==> config.mk <==
export PLATFORM = asap7
export DESIGN_NAME = pc_sequencer
export DESIGN_NICKNAME = d
export VERILOG_FILES = /design/src/rtl/pc_seq_pkg.sv /design/src/rtl/pc_reg.sv /design/src/rtl/pc_sequencer.sv
export SDC_FILE = /design/constraint.sdc
export NUM_CORES = 1
export LEC_CHECK = 0
export BUFFER_PORTS_ARGS = -buffer_cell BUFx4_ASAP7_75t_R
export CORE_MARGIN = 2
export CORE_UTILIZATION = 40
export CORNER = TC
export CTS_CLUSTER_DIAMETER = 25
export CTS_CLUSTER_SIZE = 16
export DETAILED_ROUTE_END_ITERATION = 8
export GPL_TIMING_DRIVEN = 1
export PLACE_DENSITY = 0.68
export SLEW_MARGIN = 20
export SYNTH_ARGS = -nofsm -noshare
export SYNTH_HDL_FRONTEND = slang
export SYNTH_HIERARCHICAL = 1
export SYNTH_MINIMUM_KEEP_SIZE = 0
export SYNTH_SLANG_ARGS = --single-unit
export TNS_END_PERCENT = 100
==> constraint.sdc <==
# times in ps, capacitances in fF
create_clock -name CLK -period 375 [get_ports CLK]
set_input_delay 37.5 -clock CLK [delete_from_list [all_inputs] [get_ports CLK]]
set_output_delay 37.5 -clock CLK [all_outputs]
set_load 0.5 [all_outputs]
==> src/rtl/pc_seq_pkg.sv <==
// Shared definitions for the program-counter sequencer: datapath width,
// PC increment and FSM state encodings.
package pc_seq_pkg;

   localparam int unsigned XLEN    = 32;
   localparam int unsigned PC_STEP = 4;

   typedef enum logic [2:0] {
      ST_IDLE   = 3'd0,
      ST_FETCH  = 3'd1,
      ST_DECODE = 3'd2,
      ST_EXEC   = 3'd3,
      ST_HALT   = 3'd4
   } state_t;

   function automatic logic is_word_aligned(input logic [XLEN-1:0] addr);
      return (addr[1:0] == 2'b00);
   endfunction

endpackage

==> src/rtl/pc_reg.sv <==
// Program-counter register: load-enabled, async active-low reset to a fixed value.
module pc_reg
   import pc_seq_pkg::*;
#(
   parameter logic [31:0] RESET_VAL = 32'h0000_0000
) (
   input  logic        CLK,
   input  logic        reset,
   input  logic        i_load,
   input  logic [31:0] i_d,
   output logic [31:0] o_q
);

   logic [XLEN-1:0] r_q;

   always_ff @(posedge CLK or negedge reset) begin
      if (!reset) begin
         r_q <= RESET_VAL;
      end else if (i_load) begin
         r_q <= i_d;
      end
   end

   assign o_q = r_q;

endmodule

==> src/rtl/pc_sequencer.sv <==
// Multicycle fetch/decode/execute controller owning the program counter;
// the PC only advances when the datapath reports completion.
module pc_sequencer
   import pc_seq_pkg::*;
#(
   parameter logic [31:0] RESET_ADDR = 32'h0000_0000
) (
   input  logic        CLK,
   input  logic        reset,
   input  logic        start,
   output logic        imem_req,
   output logic [31:0] imem_addr,
   input  logic        imem_ready,
   input  logic [31:0] imem_rdata,
   output logic [31:0] instr,
   output logic        instr_valid,
   input  logic        exec_done,
   input  logic        branch_taken,
   input  logic [31:0] branch_target,
   input  logic        halt,
   output logic [31:0] pc,
   output logic [31:0] pc_plus4,
   output logic [2:0]  state,
   output logic        misaligned
);

   state_t          r_state;
   logic [XLEN-1:0] r_instr;
   logic            r_misaligned;

   logic [XLEN-1:0] w_pc;
   logic [XLEN-1:0] w_pc_plus4;
   logic [XLEN-1:0] w_pc_next;
   logic            w_pc_load;

   assign w_pc_plus4 = w_pc + XLEN'(PC_STEP);

   // Next-PC select: commit only on a completed, non-halting, aligned resolution
   always_comb begin
      w_pc_load = 1'b0;
      w_pc_next = w_pc_plus4;
      if (r_state == ST_EXEC && exec_done && !halt) begin
         if (!branch_taken) begin
            w_pc_load = 1'b1;
         end else if (is_word_aligned(branch_target)) begin
            w_pc_load = 1'b1;
            w_pc_next = branch_target;
         end
      end
   end

   pc_reg #(
      .RESET_VAL (RESET_ADDR)
   ) u_pc_reg (
      .CLK    (CLK),
      .reset  (reset),
      .i_load (w_pc_load),
      .i_d    (w_pc_next),
      .o_q    (w_pc)
   );

   always_ff @(posedge CLK or negedge reset) begin
      if (!reset) begin
         r_state      <= ST_IDLE;
         r_instr      <= '0;
         r_misaligned <= 1'b0;
      end else begin
         case (r_state)
            ST_IDLE: begin
               if (start) r_state <= ST_FETCH;
            end
            ST_FETCH: begin
               if (imem_ready) begin
                  r_instr <= imem_rdata;
                  r_state <= ST_DECODE;
               end
            end
            ST_DECODE: begin
               r_state <= ST_EXEC;
            end
            ST_EXEC: begin
               if (exec_done) begin
                  if (halt) begin
                     r_state <= ST_HALT;
                  end else if (branch_taken && !is_word_aligned(branch_target)) begin
                     r_misaligned <= 1'b1;
                     r_state      <= ST_HALT;
                  end else begin
                     r_state <= ST_FETCH;
                  end
               end
            end
            ST_HALT: begin
               r_state <= ST_HALT;
            end
            // Unused encodings are treated as a terminal fault
            default: begin
               r_state <= ST_HALT;
            end
         endcase
      end
   end

   assign imem_req    = (r_state == ST_FETCH);
   assign instr_valid = (r_state == ST_DECODE);
   assign imem_addr   = w_pc;
   assign pc          = w_pc;
   assign pc_plus4    = w_pc_plus4;
   assign instr       = r_instr;
   assign state       = r_state;
   assign misaligned  = r_misaligned;

endmodule

# After elaboration in Yosys (flattened, before gate mapping)
# Cells that the tools add are included.
[op_classes]
eq_ne = 6
bitwise_logic = 1
reduce_logical = 10
mux = 12
addsub = 1
[ops]
columns = ["operator", "count"]
rows = [
  ["$mux W32", 3],
  ["$add A32 B3 Y32 const B", 1],
  ["$mux W3", 5],
  ["$pmux W3 S4", 1],
  ["$eq A3 B2 Y1 const B", 2],
  ["$ne A2 B2 Y1 const B", 2],
  ["$reduce_and A4 Y1", 1],
  ["$eq A3 B1 Y1 const B", 1],
  ["$logic_and A1 B1 Y1", 3],
  ["$logic_not A3 Y1", 1],
  ["$mux W1", 3],
  ["$reduce_and A3 Y1", 1],
  ["$logic_not A1 Y1", 2],
  ["$logic_not A2 Y1", 1],
  ["$ne A2 B1 Y1 const B", 1],
  ["$reduce_and A2 Y1", 1],
  ["$not A1 Y1", 1],
]
[totals]
reg_bits = 68
in_bits = 71
output_inout_bits = 134
word_cells = 34

# Longest topological paths before layout
# Gate-level depths: netlist (run 1).
[depth]
word_depth = 7
depth_mapped = 10
mapped_depth_nobuf = 6

# By module
# Netlist (run 1), hierarchy kept.
[modules_own_cells]
columns = ["mod", "n_inst", "seq_area_each_um2", "area_each_um2", "cells_each"]
rows = [
  ["pc_sequencer", 1, 13.647, 48.070, 406],
  ["pc_reg", 1, 12.131, 20.893, 136],
]

# Least setup slack after synthesis (run 1)
# No wires, ideal clock.
[synth_path]
path_type = "reg-to-reg"
from = "register u_pc_reg.r_q[5], in the netlist u_pc_reg/o_q[5]"
to = "register u_pc_reg.r_q[28], in the netlist u_pc_reg/o_q[28]"
path_slack_ps = 64.6
required_ps = 356.3
n_path_buf = 3
arrival_time_ps = 291.6
setup_ps = 18.7
period_less_slack_ps = 310.4
stages_incl_launch_ff = 10
path_cell_list = "DFFASRHQNx1 > INVx1 > BUFx6f > AND4x1 > BUFx6f > AND4x2 > BUFx6f > AND3x1 > OA31x2 > AO21x2"
[synth_via]
elab_chain_cells = 4
[synth_rtl]
columns = ["item", "line", "source"]
rows = [
  ["start: declaration", "pc_reg.sv:14", "logic [XLEN-1:0] r_q;"],
  ["start signal: assignment", "pc_reg.sv:20", "r_q <= i_d;"],
  ["$add A32 B3 Y32 (*)", "pc_sequencer.sv:36", "assign w_pc_plus4 = w_pc + XLEN'(PC_STEP);"],
  ["$mux W32", "pc_sequencer.sv:45", "end else if (is_word_aligned(branch_target)) begin"],
  ["$mux W32", "pc_sequencer.sv:43", "if (!branch_taken) begin"],
  ["$mux W32 (*)", "pc_sequencer.sv:42", "if (r_state == ST_EXEC && exec_done && !halt) begin"],
  ["net w_pc_next[28]", "pc_sequencer.sv:33", "logic [XLEN-1:0] w_pc_next;"],
]
# The timed path passes the listed nets; every way through them passes the cells marked *.
# A chain may end at the register's enable or synchronous reset.

# Worst setup path in the final report (run 1)
[layout_path]
from = "register u_pc_reg.r_q[6], in the netlist u_pc_reg/o_q[6]"
to = "output pc_plus4[26]"
[layout_via]
elab_chain_cells = 1
[layout_rtl]
columns = ["item", "line", "source"]
rows = [
  ["$add A32 B3 Y32", "pc_sequencer.sv:36", ""],
  ["end: declaration", "pc_sequencer.sv:22", "output logic [31:0] pc_plus4,"],
]
# No other way between the ends.

==> results.json, run 1 <==
{
  "antenna_cells": 0,
  "die_h_um": 17.1,
  "drt_iter0_markers": 118,
  "power_density_mw_per_mm2": 5360,
  "path_class": "reg2out",
  "overflow": 0,
  "ys_ff_latch": 68,
  "startpoint_type": "flip-flop",
  "ir_drop_mv": 1.63,
  "synth_ff_type": "DFFASRHQNx1",
  "cts_tree": "done",
  "clock-skew-final_ps": 4.13,
  "core_um2": 169,
  "start_util": 0.407,
  "drv_slew": 0,
  "area_growth_pct": 44.3,
  "power_uw": 533,
  "setup_viol": 0,
  "dp_hpwl_um": 1590,
  "postPlaceCellArea_um2": 90.6,
  "max_stage_delay_ps": 67,
  "ant_nets": 0,
  "syn-cell-area_um2": 69.0,
  "min_path_type": "in2async",
  "regArea_um2": 25.8,
  "place.gp.congestion": 0.570,
  "final_area_um2": 99.5,
  "worstMarginPinSlew_ps": 181,
  "arrival_ps": 334,
  "drv_cap": 0,
  "syn_avg_cell_area_um2": 0.127,
  "ys_async_sr_fraction": 1.00,
  "cts_buffers": 9,
  "path_max_fanout": 8,
  "io_pins": 205,
  "drc": 0,
  "final_hold_viol_count": 0,
  "rr_startpoint": "state[2]",
  "clk_pin_slew_ps": 24,
  "drt-total-wl_um": 2110,
  "drive_gt1_frac": 0.522,
  "clk_latency_ps": 63,
  "critical_path.slowest_cell": "DFFASRHQNx1",
  "fin_crit_sh": 0.990,
  "rr_endpoint": "u_pc_reg/o_q[10]",
  "reg2reg_depth": 6,
  "grt_max_degree": 69,
  "crit_chain": "INVx1, AND4x2, AND4x2, AND3x1, OR2x2, BUFx6f",
  "multi_input_area_um2": 33.5,
  "layout_common_cells": "BUFx4 (208), DFFASRHQNx1 (68), TIEHIx1 (68), NOR2x1 (67), INVx1 (63)",
  "ff2ff_setup_slack_ps": 59,
  "p_leak_nw": 99.5,
  "clk_path_buf_depth": 2,
  "grt_pass1_wl_um": 3150,
  "finalCriticalPeriod_ps": 371,
  "drtPass1Iterations": 3,
  "postSynthCellCount": 542,
  "yosysSeqAreaShare": 0.374,
  "layout_commonest_cell": "BUFx4",
  "root_buffer": "BUFx4",
  "cp.required_ps": 338,
  "dieArea_um2": 293,
  "cts.sinks": 68,
  "cp_common_cell": "AND4x2",
  "nNetsFinal": 916,
  "rsz0062_at_grt": "yes",
  "whs_ps": 0.424,
  "port_buffers": 204,
  "cts_max_level": 3,
  "ys.warnings.count": 33,
  "grt_use_total": 0.0835,
  "die_x_um": 17.1,
  "cp-end-kind": "primary output",
  "yosysUniqueCellTypes": 32,
  "num_rows": 48,
  "max_freq_mhz": 2690,
  "vias": 6096,
  "via_per_inst": 6.44,
  "status": "complete, no violations",
  "wl_per_cell_um": 2.23,
  "slew_headroom": 0.435,
  "grt_pass1_vias": 5506,
  "fillers": 895
}
-- area by class of cell --
cell class	instances	share of cell area
multi-input cells	322	0.337
clock buffers	12	0.0151
flip-flops and latches	68	0.259
inverters	82	0.0391
repair buffers	294	0.288
tie cells	68	0.0299
clock inverters	4	0.00352
well taps	96	0.0281
-- worst max-delay path by stage --
stage | start | to | slack (ps) | cells past startpoint
4_1_cts | u_pc_reg/o_q[9] | pc_plus4[26] | -1 | 6
6_report | u_pc_reg/o_q[6] | pc_plus4[26] | 4 | 6
3_5_place_dp | u_pc_reg/o_q[2] | pc_plus4[26] | 43 | 6
3_3_place_gp | u_pc_reg/o_q[2] | pc_plus4[26] | 49 | 6
2_1_floorplan | u_pc_reg/o_q[5] | u_pc_reg/o_q[28] | 65 | 9
5_1_grt | u_pc_reg/o_q[9] | pc_plus4[26] | -5 | 6
-- through the flow --
step	cells	worst slack, ps	utilization	setup TNS, ps
final	946	3.71	0.587	0
after detailed placement	856	42.9	0.535	0
after global routing	946	-5.46	0.587	-24.5
after floorplan	608	64.6	-	0
after CTS	923	-1.40	0.572	-2.47
after global placement	856	48.9	0.535	0
-- cells in the mapped netlist (all sizes together), types with 3 or more instances --
library cell | number | area share
AND2 | 9 | 0.011
OR3 | 32 | 0.041
DFFASRHQN | 68 | 0.37
XNOR2 | 6 | 0.014
AOI21 | 8 | 0.014
XOR2 | 12 | 0.028
OR2 | 10 | 0.013
NOR2 | 67 | 0.085
AND4 | 24 | 0.037
INV | 82 | 0.053
AND5 | 8 | 0.014
AO21 | 69 | 0.093
OAI21 | 3 | 0.0051
NAND2 | 7 | 0.0089
OA21 | 24 | 0.036
AND3 | 23 | 0.029
OA31 | 11 | 0.035
BUF | 68 | 0.092
NAND3 | 4 | 0.0093
-- routing by layer --
metal	vias up	GRT usage	part of all wire	wire length, µm
M1	2283	-	-	-
M2	3246	0.172	0.35	742
M3	444	0.152	0.44	927
M4	115	0.0514	0.15	308
M5	4	0.0371	0.060	127
M6	4	0	0	0
M7	-	0	0	0
-- worst max-delay path, delay by kind of cell, from the launching register on --
family	cells	cell delay (ps)
flops	1	67
buf+inv	2	33
simple gates	4	168
-- logic make-up after synthesis --
group | after synthesis | synth area share
flip-flops | 68 | 0.374
other | 2 | 0.00127
AO/OA/AOI/OAI | 118 | 0.188
AND/OR/NAND/NOR | 186 | 0.251
XOR/XNOR | 18 | 0.0421
buffers and inverters | 150 | 0.145
-- state kept, by name, summed over array words and instances, names as in the netlist --
register / flops
u_pc_reg/o_q: 32
instr: 32
misaligned: 1
state: 3
-- repair_timing --
item | in CTS | in global routing
endpoints found under the setup margin | 12 | 12
pin swaps | 7 | 10
setup buffers | 18 | 23
endpoints found under the hold margin | 33 | 0
hold buffers | 33 | 0
resized for setup | 17 | 18
-- power by group --
| part | switching [mW] | internal (mW) | total, mW |
|---|---|---|---|
| clock | 0.0838 | 0.0796 | 0.163 |
| sequential | 0.00394 | 0.187 | 0.191 |
| combinational | 0.0702 | 0.108 | 0.179 |
No activity file was read; power rests on OpenSTA's default activity.
==> run 2, diff against run 1 <==
--- a/config.mk
+++ b/config.mk
@@ -6,6 +6,7 @@
 export NUM_CORES = 1
 export LEC_CHECK = 0
 export BUFFER_PORTS_ARGS = -buffer_cell BUFx4_ASAP7_75t_R
+export CORE_ASPECT_RATIO = 2
 export CORE_MARGIN = 2
 export CORE_UTILIZATION = 40
 export CORNER = TC
==> results.json, run 2 (same netlist as run 1, synthesis figures left out) <==
{
  "setup_viol": 0,
  "nNetsFinal": 908,
  "ff2ff_setup_slack_ps": 49,
  "critical_path.slowest_cell": "DFFASRHQNx1",
  "fin_crit_sh": 0.985,
  "stdcell_count": 978,
  "drc": 0,
  "rr_endpoint": "u_pc_reg/o_q[8]",
  "clk_latency_ps": 63,
  "layout_commonest_cell": "BUFx4",
  "area_growth_pct": 44.3,
  "ant_nets": 0,
  "via_per_inst": 6.13,
  "overflow": 0,
  "whs_ps": 4.19,
  "path_class": "reg2out",
  "dp_hpwl_um": 1500,
  "wl_per_cell_um": 2.02,
  "num_rows": 68,
  "power_uw": 524,
  "clock-skew-final_ps": 3.41,
  "whs_path_depth": 3,
  "die_h_um": 22.6,
  "layout_common_cells": "BUFx4 (207), DFFASRHQNx1 (68), TIEHIx1 (68), NOR2x1 (67), INVx1 (63)",
  "arrival_ps": 332,
  "max_freq_mhz": 2710,
  "grt_pass1_wl_um": 3020,
  "hold_path_end": "state[2]",
  "path_max_fanout": 8,
  "clk_pin_slew_ps": 23,
  "clk_path_buf_depth": 2,
  "cts_tree": "done",
  "p_leak_nw": 97.8,
  "place_ws_ps": 46.3,
  "status": "complete, no violations",
  "setup_slack_ps": 5.47,
  "worstMarginPinSlew_ps": 207,
  "cp_common_cell": "AND4x2",
  "reg2reg_depth": 6,
  "drtPass1Iterations": 3,
  "rr_startpoint": "state[2]",
  "ir_drop_mv": 1.76,
  "hold_start": "halt",
  "grt_pass1_vias": 5458,
  "core_um2": 169,
  "drv_slew": 0,
  "drv_cap": 0,
  "cp-end-kind": "primary output",
  "vias": 5994,
  "die_x_um": 13.3,
  "cts_buffers": 9,
  "grt_max_degree": 69,
  "antenna_cells": 0,
  "crit_chain": "INVx2, AND4x2, AND4x2, AND3x1, OR2x2, BUFx6f",
  "finalCriticalPeriod_ps": 370,
  "place_inst": 891,
  "slew_headroom": 0.354,
  "final_hold_viol_count": 0,
  "grt_use_total": 0.0775,
  "dieArea_um2": 300,
  "io_pins": 205,
  "min_path_type": "in2reg",
  "rsz0062_at_grt": "yes",
  "cts_max_level": 3,
  "drive_gt1_frac": 0.514,
  "startpoint_type": "flip-flop",
  "root_buffer": "BUFx4",
  "place.gp.congestion": 0.562,
  "cp.required_ps": 338,
  "cts.sinks": 68,
  "drt-total-wl_um": 1980,
  "setup_tns_ps": 0,
  "start_util": 0.409,
  "port_buffers": 204,
  "power_density_mw_per_mm2": 5260,
  "max_stage_delay_ps": 68,
  "drt_iter0_markers": 128
}
## run 2: changes by cell type in the layout (fill, tap and decap cells not counted), moves of 2 or more
cell   before  now
BUFx3      51   42
BUFx2      33   36
INVx4       0    2
INVx5       2    0
INVx3       4    2
## run 2: worst max-delay path by stage
stage | start | endpoint | slack [ps]
after detailed placement | u_pc_reg/o_q[2] | pc_plus4[26] | 46
after floorplan | u_pc_reg/o_q[5] | u_pc_reg/o_q[28] | 65
after CTS | u_pc_reg/o_q[18] | pc_plus4[27] | 0.01
after global placement | u_pc_reg/o_q[2] | pc_plus4[27] | 52
after global routing | u_pc_reg/o_q[9] | pc_plus4[28] | -6
final | u_pc_reg/o_q[9] | pc_plus4[28] | 5
## run 2: layout make-up
cell class	count	area, µm²
tie	68	2.97
fill	947	69.0
tap	136	3.97
clock buffer	12	1.47
timing repair buffer	286	27.9
clock inverter	4	0.365
sequential	68	25.8
multi-input combinational	322	33.2
inverter	82	3.88
## run 2: timing repair
item / in CTS / in global routing
gates cloned: 0 / 0
hold buffers: 33 / 3
pin swaps: 3 / 14
setup endpoints to repair: 13 / 10
hold endpoints to repair: 33 / 4
setup buffers: 19 / 16
gates resized for setup: 19 / 14
## run 2: power breakdown
part | switching (mW) | internal [mW] | total, mW | leakage (nW)
Combinational | 0.0679 | 0.106 | 0.174 | 81.7
Sequential | 0.00402 | 0.187 | 0.191 | 13.8
Clock | 0.0812 | 0.0773 | 0.158 | 2.29
Total | 0.153 | 0.370 | 0.524 | 97.8
## run 2: stage by stage
step                      instance area (µm²)  utilization
after global routing                     99.5        0.591
after global placement                   91.4        0.542
after CTS                                97.6        0.579
after detailed placement                 91.4        0.542
after floorplan                          71.9            -
final                                    99.5        0.591
## run 2: routing by layer
layer	vias to the layer above	part of all wire	global-route usage	routed length, µm
M1	2267	-	-	-
M2	3208	0.37	0.166	737
M3	424	0.45	0.147	895
M4	95	0.13	0.0446	258
M5	0	0.043	0.0227	85
M6	0	0	0	0
M7	-	0	0	0
## run 2: critical path, delay by kind of cell, from the launching register on
kind / cells / cell delay, ps
simple gates: 4 / 162
flops: 1 / 68
buf+inv: 2 / 36
==> run 3, diff against run 2 <==
--- a/config.mk
+++ b/config.mk
@@ -14,7 +14,7 @@
 export CTS_CLUSTER_SIZE = 16
 export DETAILED_ROUTE_END_ITERATION = 8
 export GPL_TIMING_DRIVEN = 1
-export PLACE_DENSITY = 0.68
+export PLACE_DENSITY = 0.7
 export SLEW_MARGIN = 20
 export SYNTH_ARGS = -nofsm -noshare
 export SYNTH_HDL_FRONTEND = slang
==> constraint.sdc (replaced) <==
# times in ps, capacitances in fF
create_clock -name CLK -period 330 [get_ports CLK]
set_input_delay 0 -clock CLK [delete_from_list [all_inputs] [get_ports CLK]]
set_output_delay 0 -clock CLK [all_outputs]
set_load 0.5 [all_outputs]
==> results.json, run 3 (same netlist as run 1, synthesis figures left out) <==
{
  "path_max_fanout": 8,
  "cts_tree": "done",
  "grt_use_total": 0.0829,
  "cp-end-kind": "primary output",
  "setup_tns_ps": 0,
  "m4_length_um": 266,
  "max_freq_mhz": 3040,
  "p_leak_nw": 109,
  "critPathTopFamily": "simple AND/OR/NAND/NOR gates",
  "core_um2": 169,
  "multi_input_area_um2": 33.2,
  "cts_max_level": 3,
  "dr_wl_m3_um": 996,
  "crit_chain": "INVx1, AND4x2, AND4x2, AND3x1, OR2x2, BUFx6f",
  "whs_ps": 3.18,
  "rsz0062_at_grt": "yes",
  "critical_path.slowest_cell": "DFFASRHQNx1",
  "path_class": "reg2out",
  "wl_per_cell_um": 1.96,
  "die_x_um": 13.3,
  "layout_common_cells": "BUFx4 (204), BUFx2 (115), DFFASRHQNx1 (68), TIEHIx1 (68), NOR2x1 (67)",
  "vias": 6427,
  "drv_slew": 0,
  "dieArea_um2": 300,
  "final_util": 0.637,
  "startpoint_type": "flip-flop",
  "clk_latency_ps": 64,
  "drc": 0,
  "cp_common_cell": "AND4x2",
  "final_hold_viol_count": 0,
  "power_density_mw_per_mm2": 5610,
  "dp_hpwl_um": 1520,
  "worstMarginPinSlew_ps": 177,
  "setup_viol": 0,
  "drtPass1Iterations": 4,
  "grt_pass1_wl_um": 3240,
  "layout_commonest_cell": "BUFx4",
  "nNetsFinal": 1007,
  "cts.sinks": 68,
  "clk_path_buf_depth": 2,
  "start_util": 0.409,
  "io_pins": 205,
  "status": "complete, no violations",
  "clk_pin_slew_ps": 24,
  "area_growth_pct": 55.6,
  "slew_headroom": 0.447,
  "place.gp.congestion": 0.570,
  "port_buffers": 204,
  "cts_buffers": 9,
  "drv_cap": 0,
  "overflow": 0,
  "drt-total-wl_um": 2110,
  "drive_gt1_frac": 0.571,
  "root_buffer": "BUFx4",
  "die_h_um": 22.6,
  "ir_drop_mv": 2.02,
  "ant_nets": 0,
  "min_path_type": "in2reg",
  "clock-skew-final_ps": 4.89,
  "via_per_inst": 5.97,
  "fin_crit_sh": 0.998,
  "power_uw": 602,
  "finalCriticalPeriod_ps": 329,
  "regArea_um2": 25.8,
  "max_stage_delay_ps": 68,
  "antenna_cells": 0,
  "arrival_ps": 329,
  "wl_m2_um": 746,
  "crit_buf_inv": 2,
  "grt_pass1_vias": 6107,
  "grt_max_degree": 69,
  "drt_iter0_markers": 159,
  "num_rows": 68,
  "cp.required_ps": 330,
  "fillers": 900
}
-- run 3: cell count changes in the layout (fill, tap and decap cells not counted), sizes merged --
cell,previous run,this run
INV,86,87
BUF,298,396
-- run 3: layer usage --
layer	GRT usage	vias up	part of all wire
M1	-	2466	-
M2	0.170	3433	0.35
M3	0.164	428	0.47
M4	0.0442	100	0.13
M5	0.0273	0	0.046
M6	0	0	0
M7	0	-	0
-- run 3: area by class of cell --
type,instances,area share
Sequential cell,68,0.240
Clock inverter,5,0.00394
Clock buffer,11,0.0118
Tie cell,68,0.0277
Tap cell,136,0.0370
Multi-Input combinational cell,322,0.310
Timing Repair Buffer,385,0.333
Inverter,82,0.0367
-- run 3: worst paths after layout --
path,startpoint,endpoint,slack (ps),cells after the start
max reg2reg,u_pc_reg/o_q[7],u_pc_reg/o_q[22],22,7
min,branch_target[7],u_pc_reg/o_q[7],3,4
max in group asynchronous,reset,instr[3],278,5
min in group asynchronous,reset,u_pc_reg/o_q[7],8,5
max,u_pc_reg/o_q[7],pc_plus4[22],0.7,6
min reg2reg,misaligned,misaligned,75,2
-- run 3: worst register-to-register path, stage delays in order, from the launching register on --
cell and delay (ps):
DFFASRHQNx1 68, INVx1 20, AND4x2 46, AND4x2 57, AND3x1 36, BUFx3 20, OA31x2 25, AO21x2 20
-- run 3: repair_timing --
item	CTS	global route
pin swaps	6	20
endpoints found under the hold margin	105	0
setup buffers	26	14
endpoints found under the setup margin	11	13
hold buffers	116	0
-- run 3: per-stage QoR --
stage	area [µm²]	setup WS, ps	instances
2_1_floorplan	71.9	19.6	608
3_3_place_gp	92.7	31.0	905
3_5_place_dp	92.7	27.7	905
4_1_cts	106	-1.46	1063
5_1_grt	107	-8.00	1077
6_report	107	0.730	1077
-- run 3: where the power goes --
| part | switching, mW | internal (mW) |
|---|---|---|
| Clock | 0.0943 | 0.0765 |
| Combinational | 0.0816 | 0.132 |
| Sequential | 0.00464 | 0.213 |
